[src/rtl/mips_pkg.sv]
// Shared MIPS core definitions: opcodes, PC step, fetch state and IF/ID bundle.
package mips_pkg;

  localparam logic [5:0]  OPC_J   = 6'b000010;
  localparam logic [31:0] PC_STEP = 32'd4;

  typedef enum logic [1:0] {
    BOOT,
    RUN,
    HOLD
  } fetch_state_t;

  typedef struct packed {
    logic [31:0] instr;
    logic [31:0] pc;
    logic [31:0] pc_plus4;
  } if_id_t;

  function automatic logic [31:0] j_target(input logic [31:0] pc_plus4,
                                           input logic [31:0] instr);
    return {pc_plus4[31:28], instr[25:0], 2'b00};
  endfunction

endpackage

[src/rtl/fetch_next_pc.sv]
// Combinational next-PC select: redirect > hold > jump target > sequential.
// Jump predecode is enabled by defining INSTR_FETCH_JUMP_PREDECODE_EN.
module fetch_next_pc
  import mips_pkg::*;
(
  input  logic [31:0] pc,
  input  logic [31:0] instr,
  input  logic        advance,
  input  logic        redirect_valid,
  input  logic [31:0] redirect_pc,
  output logic [31:0] next_pc
);

  logic [31:0] pc_plus4;
  logic        unused_bits;

  assign pc_plus4 = pc + PC_STEP;

`ifdef INSTR_FETCH_JUMP_PREDECODE_EN
  assign unused_bits = ^redirect_pc[1:0];
`else
  assign unused_bits = ^{redirect_pc[1:0], instr};
`endif

  always_comb begin
    next_pc = pc;
    if (redirect_valid) begin
      next_pc = {redirect_pc[31:2], 2'b00};
    end else if (advance) begin
`ifdef INSTR_FETCH_JUMP_PREDECODE_EN
      if (instr[31:26] == OPC_J) next_pc = j_target(pc_plus4, instr);
      else                       next_pc = pc_plus4;
`else
      next_pc = pc_plus4;
`endif
    end
  end

endmodule

[src/rtl/instr_fetch.sv]
// Instruction fetch stage: PC register, IF/ID output register, valid/ready to decode.
// Optional `j` predecode via INSTR_FETCH_JUMP_PREDECODE_EN (see fetch_next_pc).
module instr_fetch
  import mips_pkg::*;
#(
  parameter logic [31:0] RESET_PC = 32'h00000000
) (
  input  logic        clk,
  input  logic        rst_n,
  output logic [31:0] imem_addr,
  input  logic [31:0] imem_instr,
  input  logic        redirect_valid,
  input  logic [31:0] redirect_pc,
  output logic        out_valid,
  input  logic        out_ready,
  output logic [31:0] out_instr,
  output logic [31:0] out_pc,
  output logic [31:0] out_pc_plus4,
  output logic [31:0] fetch_count
);

  fetch_state_t state;
  logic [31:0]  pc;
  logic [31:0]  next_pc;
  logic         valid;
  logic         advance;
  if_id_t       ifid;

  // RUN only captures into an empty or draining register so an unaccepted word is never overwritten
  assign advance = ((state == RUN) && (!valid || out_ready)) ||
                   ((state == HOLD) && out_ready);

  fetch_next_pc u_next_pc (
    .pc             (pc),
    .instr          (imem_instr),
    .advance        (advance),
    .redirect_valid (redirect_valid),
    .redirect_pc    (redirect_pc),
    .next_pc        (next_pc)
  );

  always_ff @(posedge clk or negedge rst_n) begin
    if (!rst_n) begin
      state       <= BOOT;
      pc          <= RESET_PC;
      valid       <= 1'b0;
      ifid        <= '{instr: '0, pc: '0, pc_plus4: PC_STEP};
      fetch_count <= '0;
    end else begin
      pc <= next_pc;
      if (valid && out_ready) fetch_count <= fetch_count + 32'd1;

      if (redirect_valid) begin
        valid <= 1'b0;
      end else if (advance) begin
        valid <= 1'b1;
        ifid  <= '{instr: imem_instr, pc: pc, pc_plus4: pc + PC_STEP};
      end

      case (state)
        BOOT:    state <= RUN;
        default: state <= (valid && !out_ready && !redirect_valid && !advance) ? HOLD : RUN;
      endcase
    end
  end

  assign imem_addr    = pc;
  assign out_valid    = valid;
  assign out_instr    = ifid.instr;
  assign out_pc       = ifid.pc;
  assign out_pc_plus4 = ifid.pc_plus4;

endmodule

[config.mk]
export PLATFORM = asap7
export DESIGN_NAME = instr_fetch
export DESIGN_NICKNAME = d
export VERILOG_FILES = /design/src/rtl/mips_pkg.sv /design/src/rtl/fetch_next_pc.sv /design/src/rtl/instr_fetch.sv
export SDC_FILE = /design/constraint.sdc
export NUM_CORES = 1
export LEC_CHECK = 0
export CORE_ASPECT_RATIO = 1.25
export CORE_UTILIZATION = 45
export CORNER = BC
export CTS_CLUSTER_DIAMETER = 30
export DETAILED_ROUTE_END_ITERATION = 8
export DONT_BUFFER_PORTS = 1
export PLACE_DENSITY = 0.73
export SETUP_SLACK_MARGIN = 20.0
export SYNTH_ARGS = -nofsm -noshare
export SYNTH_HDL_FRONTEND = slang
export SYNTH_SLANG_ARGS = --single-unit
[constraint.sdc]
# times in ps, capacitances in fF
create_clock -name clk -period 290 [get_ports clk]
set_input_delay 14.5 -clock clk [delete_from_list [all_inputs] [get_ports clk]]
set_output_delay 14.5 -clock clk [all_outputs]
set_load 5 [all_outputs]
---- Word-level counts from Yosys, hierarchy flattened ----
Index checks and enable logic that the tools add are counted.
storage, ports and cells
  register bits ........................... 163
  bits of input ports ..................... 68
  output and inout bits ................... 161
  word-level logic and storage cells ...... 33
cells by class
  add/subtract/negate cells ............... 2
  eq/ne operators ......................... 2
  mux-type cells .......................... 6
  bitwise gates (word level) .............. 1
  reductions and logical operators ........ 15
operator list
  operator                 number
  $mux W32                 2
  $add A32 B1 Y32 const B  1
  $add A32 B3 Y32 const B  1
  $logic_and A1 B1 Y1      6
  $logic_not A1 Y1         4
  $mux W2                  2
  $eq A2 B1 Y1 const B     1
  $eq A2 B2 Y1 const B     1
  $logic_not A2 Y1         1
  $logic_or A1 B1 Y1       2
  $mux W1                  2
  $reduce_and A2 Y1        1
  $reduce_bool A2 Y1       1
  $not A1 Y1               1

---- Logic depth before layout (Yosys ltp) ----
Gate-level depths: netlist (run 1).
  depth in word-level cells ............... 8
  mapped depth ............................ 8

---- Modules after synthesis ----
Synthesis (run 1) repeated with hierarchy kept, for this count alone.
second synthesis, totals
  cell total of the unflattened synthesis .. 867
  area total of the unflattened synthesis .. 124.761 µm²
by module, submodules not included
  module         times used  cells an instance  area each (µm²)  sequential area each (µm²)
  instr_fetch    1           694                105.530          61.032
  fetch_next_pc  1           173                19.231           0.000

---- Worst setup path before layout (run 1) ----
Ideal clock, no wire load.
  kind .................................... reg-to-reg
  from .................................... reg fetch_count[5]
  to ...................................... reg fetch_count[31]
  setup time .............................. 14.7 ps
  data arrival time ....................... 222.2 ps
  required time ........................... 275.3 ps
  setup slack ............................. 53.1 ps
  stages on the path, launching flop included .. 7
  period minus slack after synthesis ...... 236.9 ps
  cells stage by stage .................... DFFASRHQNx1 > OR3x1 > OR5x1 > BUFx2 > OR5x1 > OR5x1 > XNOR2x2
on the way
  cells in the longest elaborated chain, start to end .. 1
ends and longest elaborated chain
  element                 line               text
  start, declared         instr_fetch.sv:19  output logic [31:0] fetch_count
  start signal, assigned  instr_fetch.sv:51  if (valid && out_ready) fetch_count <= fetch_count + 32'd1;
  $add A32 B1 Y32         instr_fetch.sv:51
Every way passes these cells.
A chain may end at the register's enable or synchronous reset.

---- Worst setup path in the final report (run 1) ----
  from .................................... reg pc[12], in the netlist imem_addr[12]
  to ...................................... reg pc[25], in the netlist imem_addr[25]
on the way
  cells in the longest elaborated chain, start to end .. 3
ends and longest elaborated chain
  element                 line                 text
  start, declared         instr_fetch.sv:23    logic [31:0] pc;
  start signal, assigned  instr_fetch.sv:50    pc <= next_pc;
  $add A32 B3 Y32         fetch_next_pc.sv:17  assign pc_plus4 = pc + PC_STEP;
  $mux W32                fetch_next_pc.sv:29  end else if (advance) begin
  $mux W32                fetch_next_pc.sv:27  if (redirect_valid) begin
Every way passes these cells. The select of a mux whose other input is x is not followed.

==> qor.txt, run 1 <==
Outcome -> complete, no violations
DP Cell Count -> 1039
CTS clk-pin slew, worst paths -> 14 ps
Most common cell in the netlist -> INVx1
CTS tree -> done
Vias per cell -> 6.62
RSZ-0062 raised after global routing -> no
H-tree levels -> 4
Synth unique cells -> 30
Ys flop type -> DFFASRHQNx1
Via count -> 8819
Post-DRT Antenna Nets -> 0
Clock Skews -> 5.21 ps
Post-synthesis sequential area ratio -> 0.528
Biggest area consumer among synthesized cells -> DFFASRHQNx1
FFs w/ async S/R, synth -> 1.00
All-Layer GR Usage -> 0.105
Max_slew headroom -> 0.00563
Min-delay worst type -> input port to flip-flop
Slew Viols, Final -> 0
VDD IR-drop max -> 0.00506 V
Final cell count without fillers -> 1332
Final setup fails -> 0
Die Area -> 318 sq um
Initial DRC Count -> 279
Die width -> 16.2 um
Worst setup margin -> 25.6 ps
Clk buf depth -> 2
Synth area leaders -> DFFASRHQNx1 (53%), INVx1 (6.5%), AO21x1 (5.7%)
Worst slack, placed -> 37.9 ps
Diodes inserted -> 0
Nets@finish -> 1258
Pleak -> 0.0680 uW
Synth-to-Final Area Change -> 29.4%
Setup TNS -> 0 ps
Crit path max fanout -> 11
Clock latency on the worst-skew pair -> 64 ps
Drt wl/cell -> 2.14 um
Post-Syn Area -> 113 sq um
Mean post-synth cell area -> 0.145 sq um
Vias in the first global route -> 8124
Max-cap viol count -> 0
I/O Buffers -> 0
Max Freq -> 3780 MHz
Fin crit share -> 0.912
Synth Register Bits -> 157
Post-layout min period -> 264 ps
CTS buffer count -> 17
Syn Inst Count -> 778
First-pass GRT wire length -> 4210 um
CTS sink cnt -> 157
DP HPWL -> 1840 um
Critical path launch point type -> flip-flop
CORE AREA -> 247 sq um
Final wirelength -> 2840 um
Detailed-route DRC error count -> 0
Crit path arrival time -> 323 ps
Most instantiated cells after synthesis -> INVx1 (167), DFFASRHQNx1 (157), AO21x1 (74)
Least-Margin Pin Slew -> 318 ps
RD Place Congestion -> 0.554
Crit Path Class -> flip-flop to flip-flop
Hold_ws -> 2.35 ps
Clock root cell -> BUFx4
Ys Warns -> 1
Setup crit end kind -> flip-flop
Die Y-Extent -> 19.7 um
Fill cells -> 1150
# IOs -> 229
Grt total ovfl -> 0
Row count -> 65
Share of the synthesized area in the top cell type -> 0.528
Req. time, crit path -> 348 ps
Endpoints failing hold -> 0
1st-pass router iterations -> 4
Pin count of the biggest net entering global routing -> 95
Initial Utilization -> 0.456
Pwr dens -> 17600 nW/um^2
Share of layout cells above drive strength 1 -> 0.377
cell families (layout without fill, tap and decap cells):
group / after synthesis / after routing / synth area share
compound gates: 167 / 167 / 0.160
xor+xnor: 34 / 34 / 0.0483
buf+inv: 213 / 476 / 0.0959
flops: 157 / 157 / 0.528
other cells: 2 / 163 / 0.000776
simple gates: 205 / 205 / 0.168
metrics by stage:
stage	cell area, sq um	util	power (uW)
final	146	0.590	2570
after global routing	146	0.590	2640
after CTS	143	0.576	2560
after detailed placement	122	0.492	1680
after global placement	122	0.492	1680
after floorplan	120	-	1620
critical path, cell delays in order, from the launching register on:
cell         delay (ps)
DFFASRHQNx1          58
OR4x1                40
OR4x1                57
OR4x1                33
AO22x1               22
AO222x2              30
BUFx2                14
layout make-up:
class	count	area [sq um]	share of cell area
repair buffers	278	20.8	0.142
clock buffers	23	4.43	0.0304
inverters	167	7.30	0.0500
clock inverters	8	0.656	0.00449
multi-input cells	406	42.4	0.290
flip-flops and latches	157	59.5	0.408
well taps	130	3.79	0.0260
tie cells	163	7.13	0.0488
state kept, by name (all words and copies together), names as in the netlist:
signal        cells
out_instr        32
out_pc           30
out_valid         1
imem_addr        30
out_pc_plus4     30
fetch_count      32
state             2
power by group:
part,internal [uW],switching [uW]
clock network,438,320
registers,874,98.5
logic,306,536
placed cells by master (no fill, tap or decap), types with 2 or more instances in the layout:
cell,n
AOI211x1,2
BUFx12,2
OR3x1,37
AND2x2,48
OA211x2,4
NOR3x1,3
AO21x1,73
AO22x1,8
AO221x1,13
BUFx6f,3
OR2x2,14
DFFASRHQNx1,157
NAND2x1,39
OR4x1,30
AO222x2,6
INVx5,2
OR5x1,11
OAI21x1,10
AND3x1,14
NOR2x1,8
INVx3,5
BUFx2,262
BUFx3,13
BUFx10,16
AOI21x1,8
AO32x1,4
OA21x2,35
TIEHIx1,157
TIELOx1,6
BUFx8,4
INVx1,167
XNOR2x2,34
path summary, 6_finish.rpt:
kind	end	slack (ps)	cells past startpoint	startpoint
max	imem_addr[25]$_DFFE_PN0P_	26	6	imem_addr[12]$_DFFE_PN0P_
min	out_instr[4]$_DFFE_PN0P_	2	5	imem_instr[4]
max reg2reg	imem_addr[25]$_DFFE_PN0P_	26	6	imem_addr[12]$_DFFE_PN0P_
min reg2reg	out_pc_plus4[19]$_DFFE_PN0P_	39	1	out_pc_plus4[19]$_DFFE_PN0P_
max in group asynchronous	out_pc_plus4[2]$_DFFE_PN1P_	133	5	rst_n
min in group asynchronous	out_pc[29]$_DFFE_PN0P_	11	5	rst_n
layer usage:
metal,routed length [um],global-route usage,up-vias
M6,0,0,0
M5,160,0.0358,0
M2,858,0.204,4800
M1,-,-,3175
M3,1480,0.226,689
M7,0,0,-
M4,351,0.0459,155
what timing repair did:
item | 4_1_cts | 5_1_grt
hold buffers | 215 | 47
setup buffers | 0 | 0
setup endpoints to repair | 0 | 5
hold endpoints to repair | 238 | 48
No activity file was read; power rests on OpenSTA's default activity.
==> run 2: changes to the inputs <==
--- a/config.mk
+++ b/config.mk
@@ -5,7 +5,6 @@
 export SDC_FILE = /design/constraint.sdc
 export NUM_CORES = 1
 export LEC_CHECK = 0
-export CORE_ASPECT_RATIO = 1.25
 export CORE_UTILIZATION = 45
 export CORNER = BC
 export CTS_CLUSTER_DIAMETER = 30
@@ -13,6 +12,7 @@
 export DONT_BUFFER_PORTS = 1
 export PLACE_DENSITY = 0.73
 export SETUP_SLACK_MARGIN = 20.0
+export SLEW_MARGIN = 20
 export SYNTH_ARGS = -nofsm -noshare
 export SYNTH_HDL_FRONTEND = slang
 export SYNTH_SLANG_ARGS = --single-unit
==> run 2 against run 1 <==
Sequential share of layout area fell by 0.77 points. Critical path depth rose by 2. Wire length increased by 1.3%. Via count grew 1.7%. Clock power is 3.2% higher. Total power is 1.2% higher. Cell count is 0.30% lower. Hold slack worse by 1.1 ps. Core utilization is 1.2 points higher. Non-clock buffer count up 9. Largest power group unchanged. Highest routed layer unchanged.
==> qor.txt, run 2 (same netlist as run 1, synthesis figures left out) <==
Detailed-route DRC error count -> 0
Crit path max fanout -> 60
Pleak -> 0.0690 uW
Initial DRC Count -> 229
Min-delay worst type -> input port to flip-flop
1st-pass router iterations -> 4
Vias per cell -> 6.75
Endpoints failing hold -> 0
Max-cap viol count -> 0
M3 usage -> 0.214
Max_slew headroom -> 0.243
Post-DRT Antenna Nets -> 0
R2R setup slack -> 19 ps
First-pass GRT wire length -> 4210 um
Drt wl/cell -> 2.17 um
Clock latency on the worst-skew pair -> 66 ps
Fin crit share -> 0.934
Initial Utilization -> 0.457
RD Place Congestion -> 0.571
Busiest grt layer -> M2
CTS clk-pin slew, worst paths -> 14 ps
Req. time, crit path -> 341 ps
I/O Buffers -> 0
Most frequent cells in the layout -> BUFx2 (267), INVx1 (167), DFFASRHQNx1 (157), TIEHIx1 (157), AO21x1 (73)
Slew Viols, Final -> 0
M4 Usage GRT -> 0.0461
RSZ-0062 raised after global routing -> no
CTS buffer count -> 17
Die Y-Extent -> 17.8 um
Pwr dens -> 17500 nW/um^2
Final Util -> 0.603
# IOs -> 229
Diodes inserted -> 0
Synth-to-Final Area Change -> 32.0%
All-Layer GR Usage -> 0.103
Worst slack, placed -> 37.9 ps
Clock Skews -> 7.46 ps
CTS sink cnt -> 157
Outcome -> complete, no violations
Crit Path Class -> flip-flop to flip-flop
Clk buf depth -> 2
Critical path launch point type -> flip-flop
CTS tree -> done
Final wirelength -> 2880 um
Die width -> 17.8 um
Vias in the first global route -> 8019
Final cell count without fillers -> 1328
Most common cell after layout, fill and taps aside -> BUFx2
Post-layout min period -> 271 ps
Row count -> 58
Pin count of the biggest net entering global routing -> 91
Die Area -> 318 sq um
Setup crit end kind -> flip-flop
H-tree levels -> 4
Worst setup margin -> 19.3 ps
Share of layout cells above drive strength 1 -> 0.381
Max Freq -> 3690 MHz
Crit path arrival time -> 321 ps
Clock root cell -> BUFx4
Grt total ovfl -> 0
VDD IR-drop max -> 0.00522 V
Least-Margin Pin Slew -> 242 ps
M2 usage -> 0.215
Final setup fails -> 0
DP HPWL -> 1800 um
Setup TNS -> 0 ps
Via count -> 8968
DP Cell Count -> 1023
Nets@finish -> 1267
CORE AREA -> 247 sq um
[run 2: cell count changes in the layout (fill, tap and decap cells not counted), moves of 2 or more]
cell          before  now
BUFx2            262  267
CKINVDCx6p67       0    5
INVx3              5    0
BUFx6f             3    6
BUFx8              4    1
CKINVDCx8          0    3
INVx5              2    5
BUFx12             2    0
CKINVDCx5p33       0    2
[run 2: metrics by stage]
stage / power [uW] / hold slack [ps] / cell area, sq um
floorplan: 1620 / -11.3 / 120
global placement: 1680 / 5.49 / 121
detailed placement: 1680 / 5.49 / 121
CTS: 2580 / -23.4 / 144
global route: 2670 / 0.00587 / 149
finish: 2600 / 1.23 / 149
[run 2: path summary, 6_finish.rpt]
check	end	cells past startpoint	startpoint
worst min-delay path	imem_addr[31]$_DFFE_PN0P_	5	redirect_pc[31]
max in group asynchronous	out_instr[24]$_DFFE_PN0P_	7	rst_n
min in group asynchronous	imem_addr[6]$_DFFE_PN0P_	6	rst_n
worst max register to register	imem_addr[7]$_DFFE_PN0P_	8	out_valid$_DFFE_PN0P_
worst max-delay path	imem_addr[7]$_DFFE_PN0P_	8	out_valid$_DFFE_PN0P_
worst min register to register	out_pc_plus4[19]$_DFFE_PN0P_	1	out_pc_plus4[19]$_DFFE_PN0P_
[run 2: power by group]
part           switching, uW  leakage [uW]  internal, uW
combinational            537        0.0459           314
sequential              99.4        0.0183           872
clock                    404       0.00479           378
total                   1040        0.0690          1560
[run 2: area by class of cell]
class                      count  area, sq um
clock buffer                  17         3.37
clock inverter                15         3.86
fill                        1172         98.1
inverter                     167         7.30
multi-input combinational    406         42.4
sequential                   157         59.5
tap                          116         3.38
tie                          163         7.13
timing repair buffer         287         21.9
[run 2: worst max-delay path: stages (launching register included)]
cell and delay [ps]:
DFFASRHQNx1 53, NOR2x1 13, OR3x1 31, AOI21x1 18, BUFx6f 25, AND3x1 36, AO221x1 17, BUFx2 13
BUFx2 12
[run 2: per-layer routing]
metal	up-vias	wire, um
M1	3194	-
M2	4842	886
M3	765	1450
M4	167	398
M5	0	146
M6	0	0
M7	-	0
[run 2: repair_timing]
action | CTS | global route
endpoints found under the hold margin | 237 | 54
hold buffers | 212 | 56
setup endpoints to repair | 0 | 3
setup buffers | 0 | 4
==> run 3: changes to the inputs <==
--- a/config.mk
+++ b/config.mk
@@ -5,12 +5,15 @@
 export SDC_FILE = /design/constraint.sdc
 export NUM_CORES = 1
 export LEC_CHECK = 0
+export CELL_PAD_IN_SITES_DETAIL_PLACEMENT = 0
+export CELL_PAD_IN_SITES_GLOBAL_PLACEMENT = 1
+export CORE_MARGIN = 1
 export CORE_UTILIZATION = 45
 export CORNER = BC
 export CTS_CLUSTER_DIAMETER = 30
 export DETAILED_ROUTE_END_ITERATION = 8
 export DONT_BUFFER_PORTS = 1
-export PLACE_DENSITY = 0.73
+export PLACE_DENSITY = 0.86
 export SETUP_SLACK_MARGIN = 20.0
 export SLEW_MARGIN = 20
 export SYNTH_ARGS = -nofsm -noshare
==> constraint.sdc (replaced) <==
# times in ps, capacitances in fF
create_clock -name clk -period 290 [get_ports clk]
set_input_delay 58 -clock clk [delete_from_list [all_inputs] [get_ports clk]]
set_output_delay 58 -clock clk [all_outputs]
set_load 5 [all_outputs]
==> run 3 against run 2 <==
Non-clock buffer count shrank 243. Clock skew shrank 1.9 ps. Critical endpoint is now imem_addr[22]$_DFFE_PN0P_. Highest routed layer unchanged. First-iteration DRC count is 24% lower. Hold slack improved by 1.8 ps. Wire length decreased by 16%. Die area unchanged. Register-to-register slack gained 16 ps. Via count fell by 13%. Total power is 5.9% lower. Maximum frequency grew 6.2%. Sequential cell count stayed put. Cell area down 13%.
==> qor.txt, run 3 (same netlist as run 1, synthesis figures left out) <==
Share of layout cells above drive strength 1 -> 0.226
Die width -> 17.8 um
Req. time, crit path -> 346 ps
Detailed-route DRC error count -> 0
# IOs -> 229
Initial DRC Count -> 175
DP HPWL -> 1740 um
Crit Path Class -> flip-flop to flip-flop
I/O Buffers -> 0
Drt wl/cell -> 2.24 um
Grt total ovfl -> 0
DP Cell Count -> 1026
Setup crit end kind -> flip-flop
Clock latency on the worst-skew pair -> 64 ps
Crit path buf inv count -> 0
CORE AREA -> 247 sq um
Pleak -> 0.0580 uW
Hold path start -> redirect_pc[21]
Max_slew headroom -> 0.570
Post-layout min period -> 255 ps
Pin count of the biggest net entering global routing -> 158
Least-Margin Pin Slew -> 138 ps
Tot Pwr -> 2450 uW
Worst setup margin -> 35.1 ps
WL M4 -> 342 um
RSZ-0062 raised after global routing -> no
Crit path arrival time -> 311 ps
Pwr dens -> 18800 nW/um^2
Final wirelength -> 2430 um
Most frequent cells in the layout -> INVx1 (167), DFFASRHQNx1 (157), TIEHIx1 (157)
Crit path max-delay cell type -> DFFASRHQNx1
Synth-to-Final Area Change -> 15.3%
Fin crit share -> 0.879
Diodes inserted -> 0
Vias per cell -> 7.15
Worst slack, placed -> 38.9 ps
Endpoints failing hold -> 0
First-pass GRT wire length -> 3670 um
VDD IR-drop max -> 0.00575 V
Crit path max fanout -> 16
Critical path launch point type -> flip-flop
Die Area -> 318 sq um
Clock Skews -> 5.52 ps
All-Layer GR Usage -> 0.0897
Die Y-Extent -> 17.8 um
H-tree levels -> 4
RD Place Congestion -> 0.543
Initial Utilization -> 0.457
CTS clk-pin slew, worst paths -> 14 ps
Setup TNS -> 0 ps
1st-pass router iterations -> 3
Nets@finish -> 1024
Final setup fails -> 0
Clk buf depth -> 2
Max Freq -> 3920 MHz
CTS tree -> done
Min-delay worst type -> input port to flip-flop
CTS sink cnt -> 157
Post-DRT Antenna Nets -> 0
Slowest Stage Delay on Critical Path -> 57 ps
Final cell count without fillers -> 1085
CTS buffer count -> 17
Hold_ws -> 3.07 ps
Max-cap viol count -> 0
Row count -> 58
Worst r2r src -> imem_addr[3]$_DFFE_PN0P_
M3 Routed Length -> 1110 um
Outcome -> complete, no violations
Slew Viols, Final -> 0
Cell family with most CP delay -> simple AND/OR/NAND/NOR gates
Crit path cell chain -> OR5x1 -> OR3x1 -> OR4x1 -> OA211x2 -> AO221x1
Critical path launch point -> imem_addr[3]$_DFFE_PN0P_
M2 wire length -> 851 um
Vias in the first global route -> 6785
Via count -> 7760
Most common cell after layout, fill and taps aside -> INVx1
Clock root cell -> BUFx4
[run 3: area by class of cell]
class	instances	area, sq um
fill	1298	117
sequential	157	59.5
clock inverter	13	2.51
multi-input combinational	406	42.4
tie	163	7.13
timing repair buffer	44	4.23
clock buffer	19	3.62
inverter	167	7.30
tap	116	3.38
[run 3: path summary, 6_finish.rpt]
check	endpoint	depth (start not counted)	slack [ps]
worst min-delay path	imem_addr[21]$_DFFE_PN0P_	2	3
worst max register to register	imem_addr[22]$_DFFE_PN0P_	5	35
worst min register to register	out_pc_plus4[19]$_DFFE_PN0P_	1	39
min in group asynchronous	imem_addr[11]$_DFFE_PN0P_	3	15
worst max-delay path	imem_addr[22]$_DFFE_PN0P_	5	35
max in group asynchronous	out_pc_plus4[2]$_DFFE_PN1P_	4	185
[run 3: per-stage QoR]
stage	utilization	cell area (sq um)
after global routing	0.527	130
after CTS	0.522	129
final	0.527	130
after detailed placement	0.492	121
after floorplan	-	120
after global placement	0.492	121
[run 3: what timing repair did]
| action | 4_1_cts | 5_1_grt |
|---|---|---|
| endpoints found under the hold margin | 175 | 9 |
| setup buffers | 0 | 0 |
| hold buffers | 19 | 6 |
[run 3: per-layer routing]
metal / share of wire / up-vias / global-route usage
M7: 0 / - / 0
M6: 0 / 0 / 0
M5: 0.051 / 0 / 0.0292
M4: 0.14 / 136 / 0.0442
M3: 0.46 / 580 / 0.166
M2: 0.35 / 4336 / 0.207
M1: - / 2708 / -
[run 3: report_power, final]
group,internal (uW),total [uW],switching [uW]
sequential,871,967,95.7
combinational,228,726,498
clock,384,757,373
total,1480,2450,967
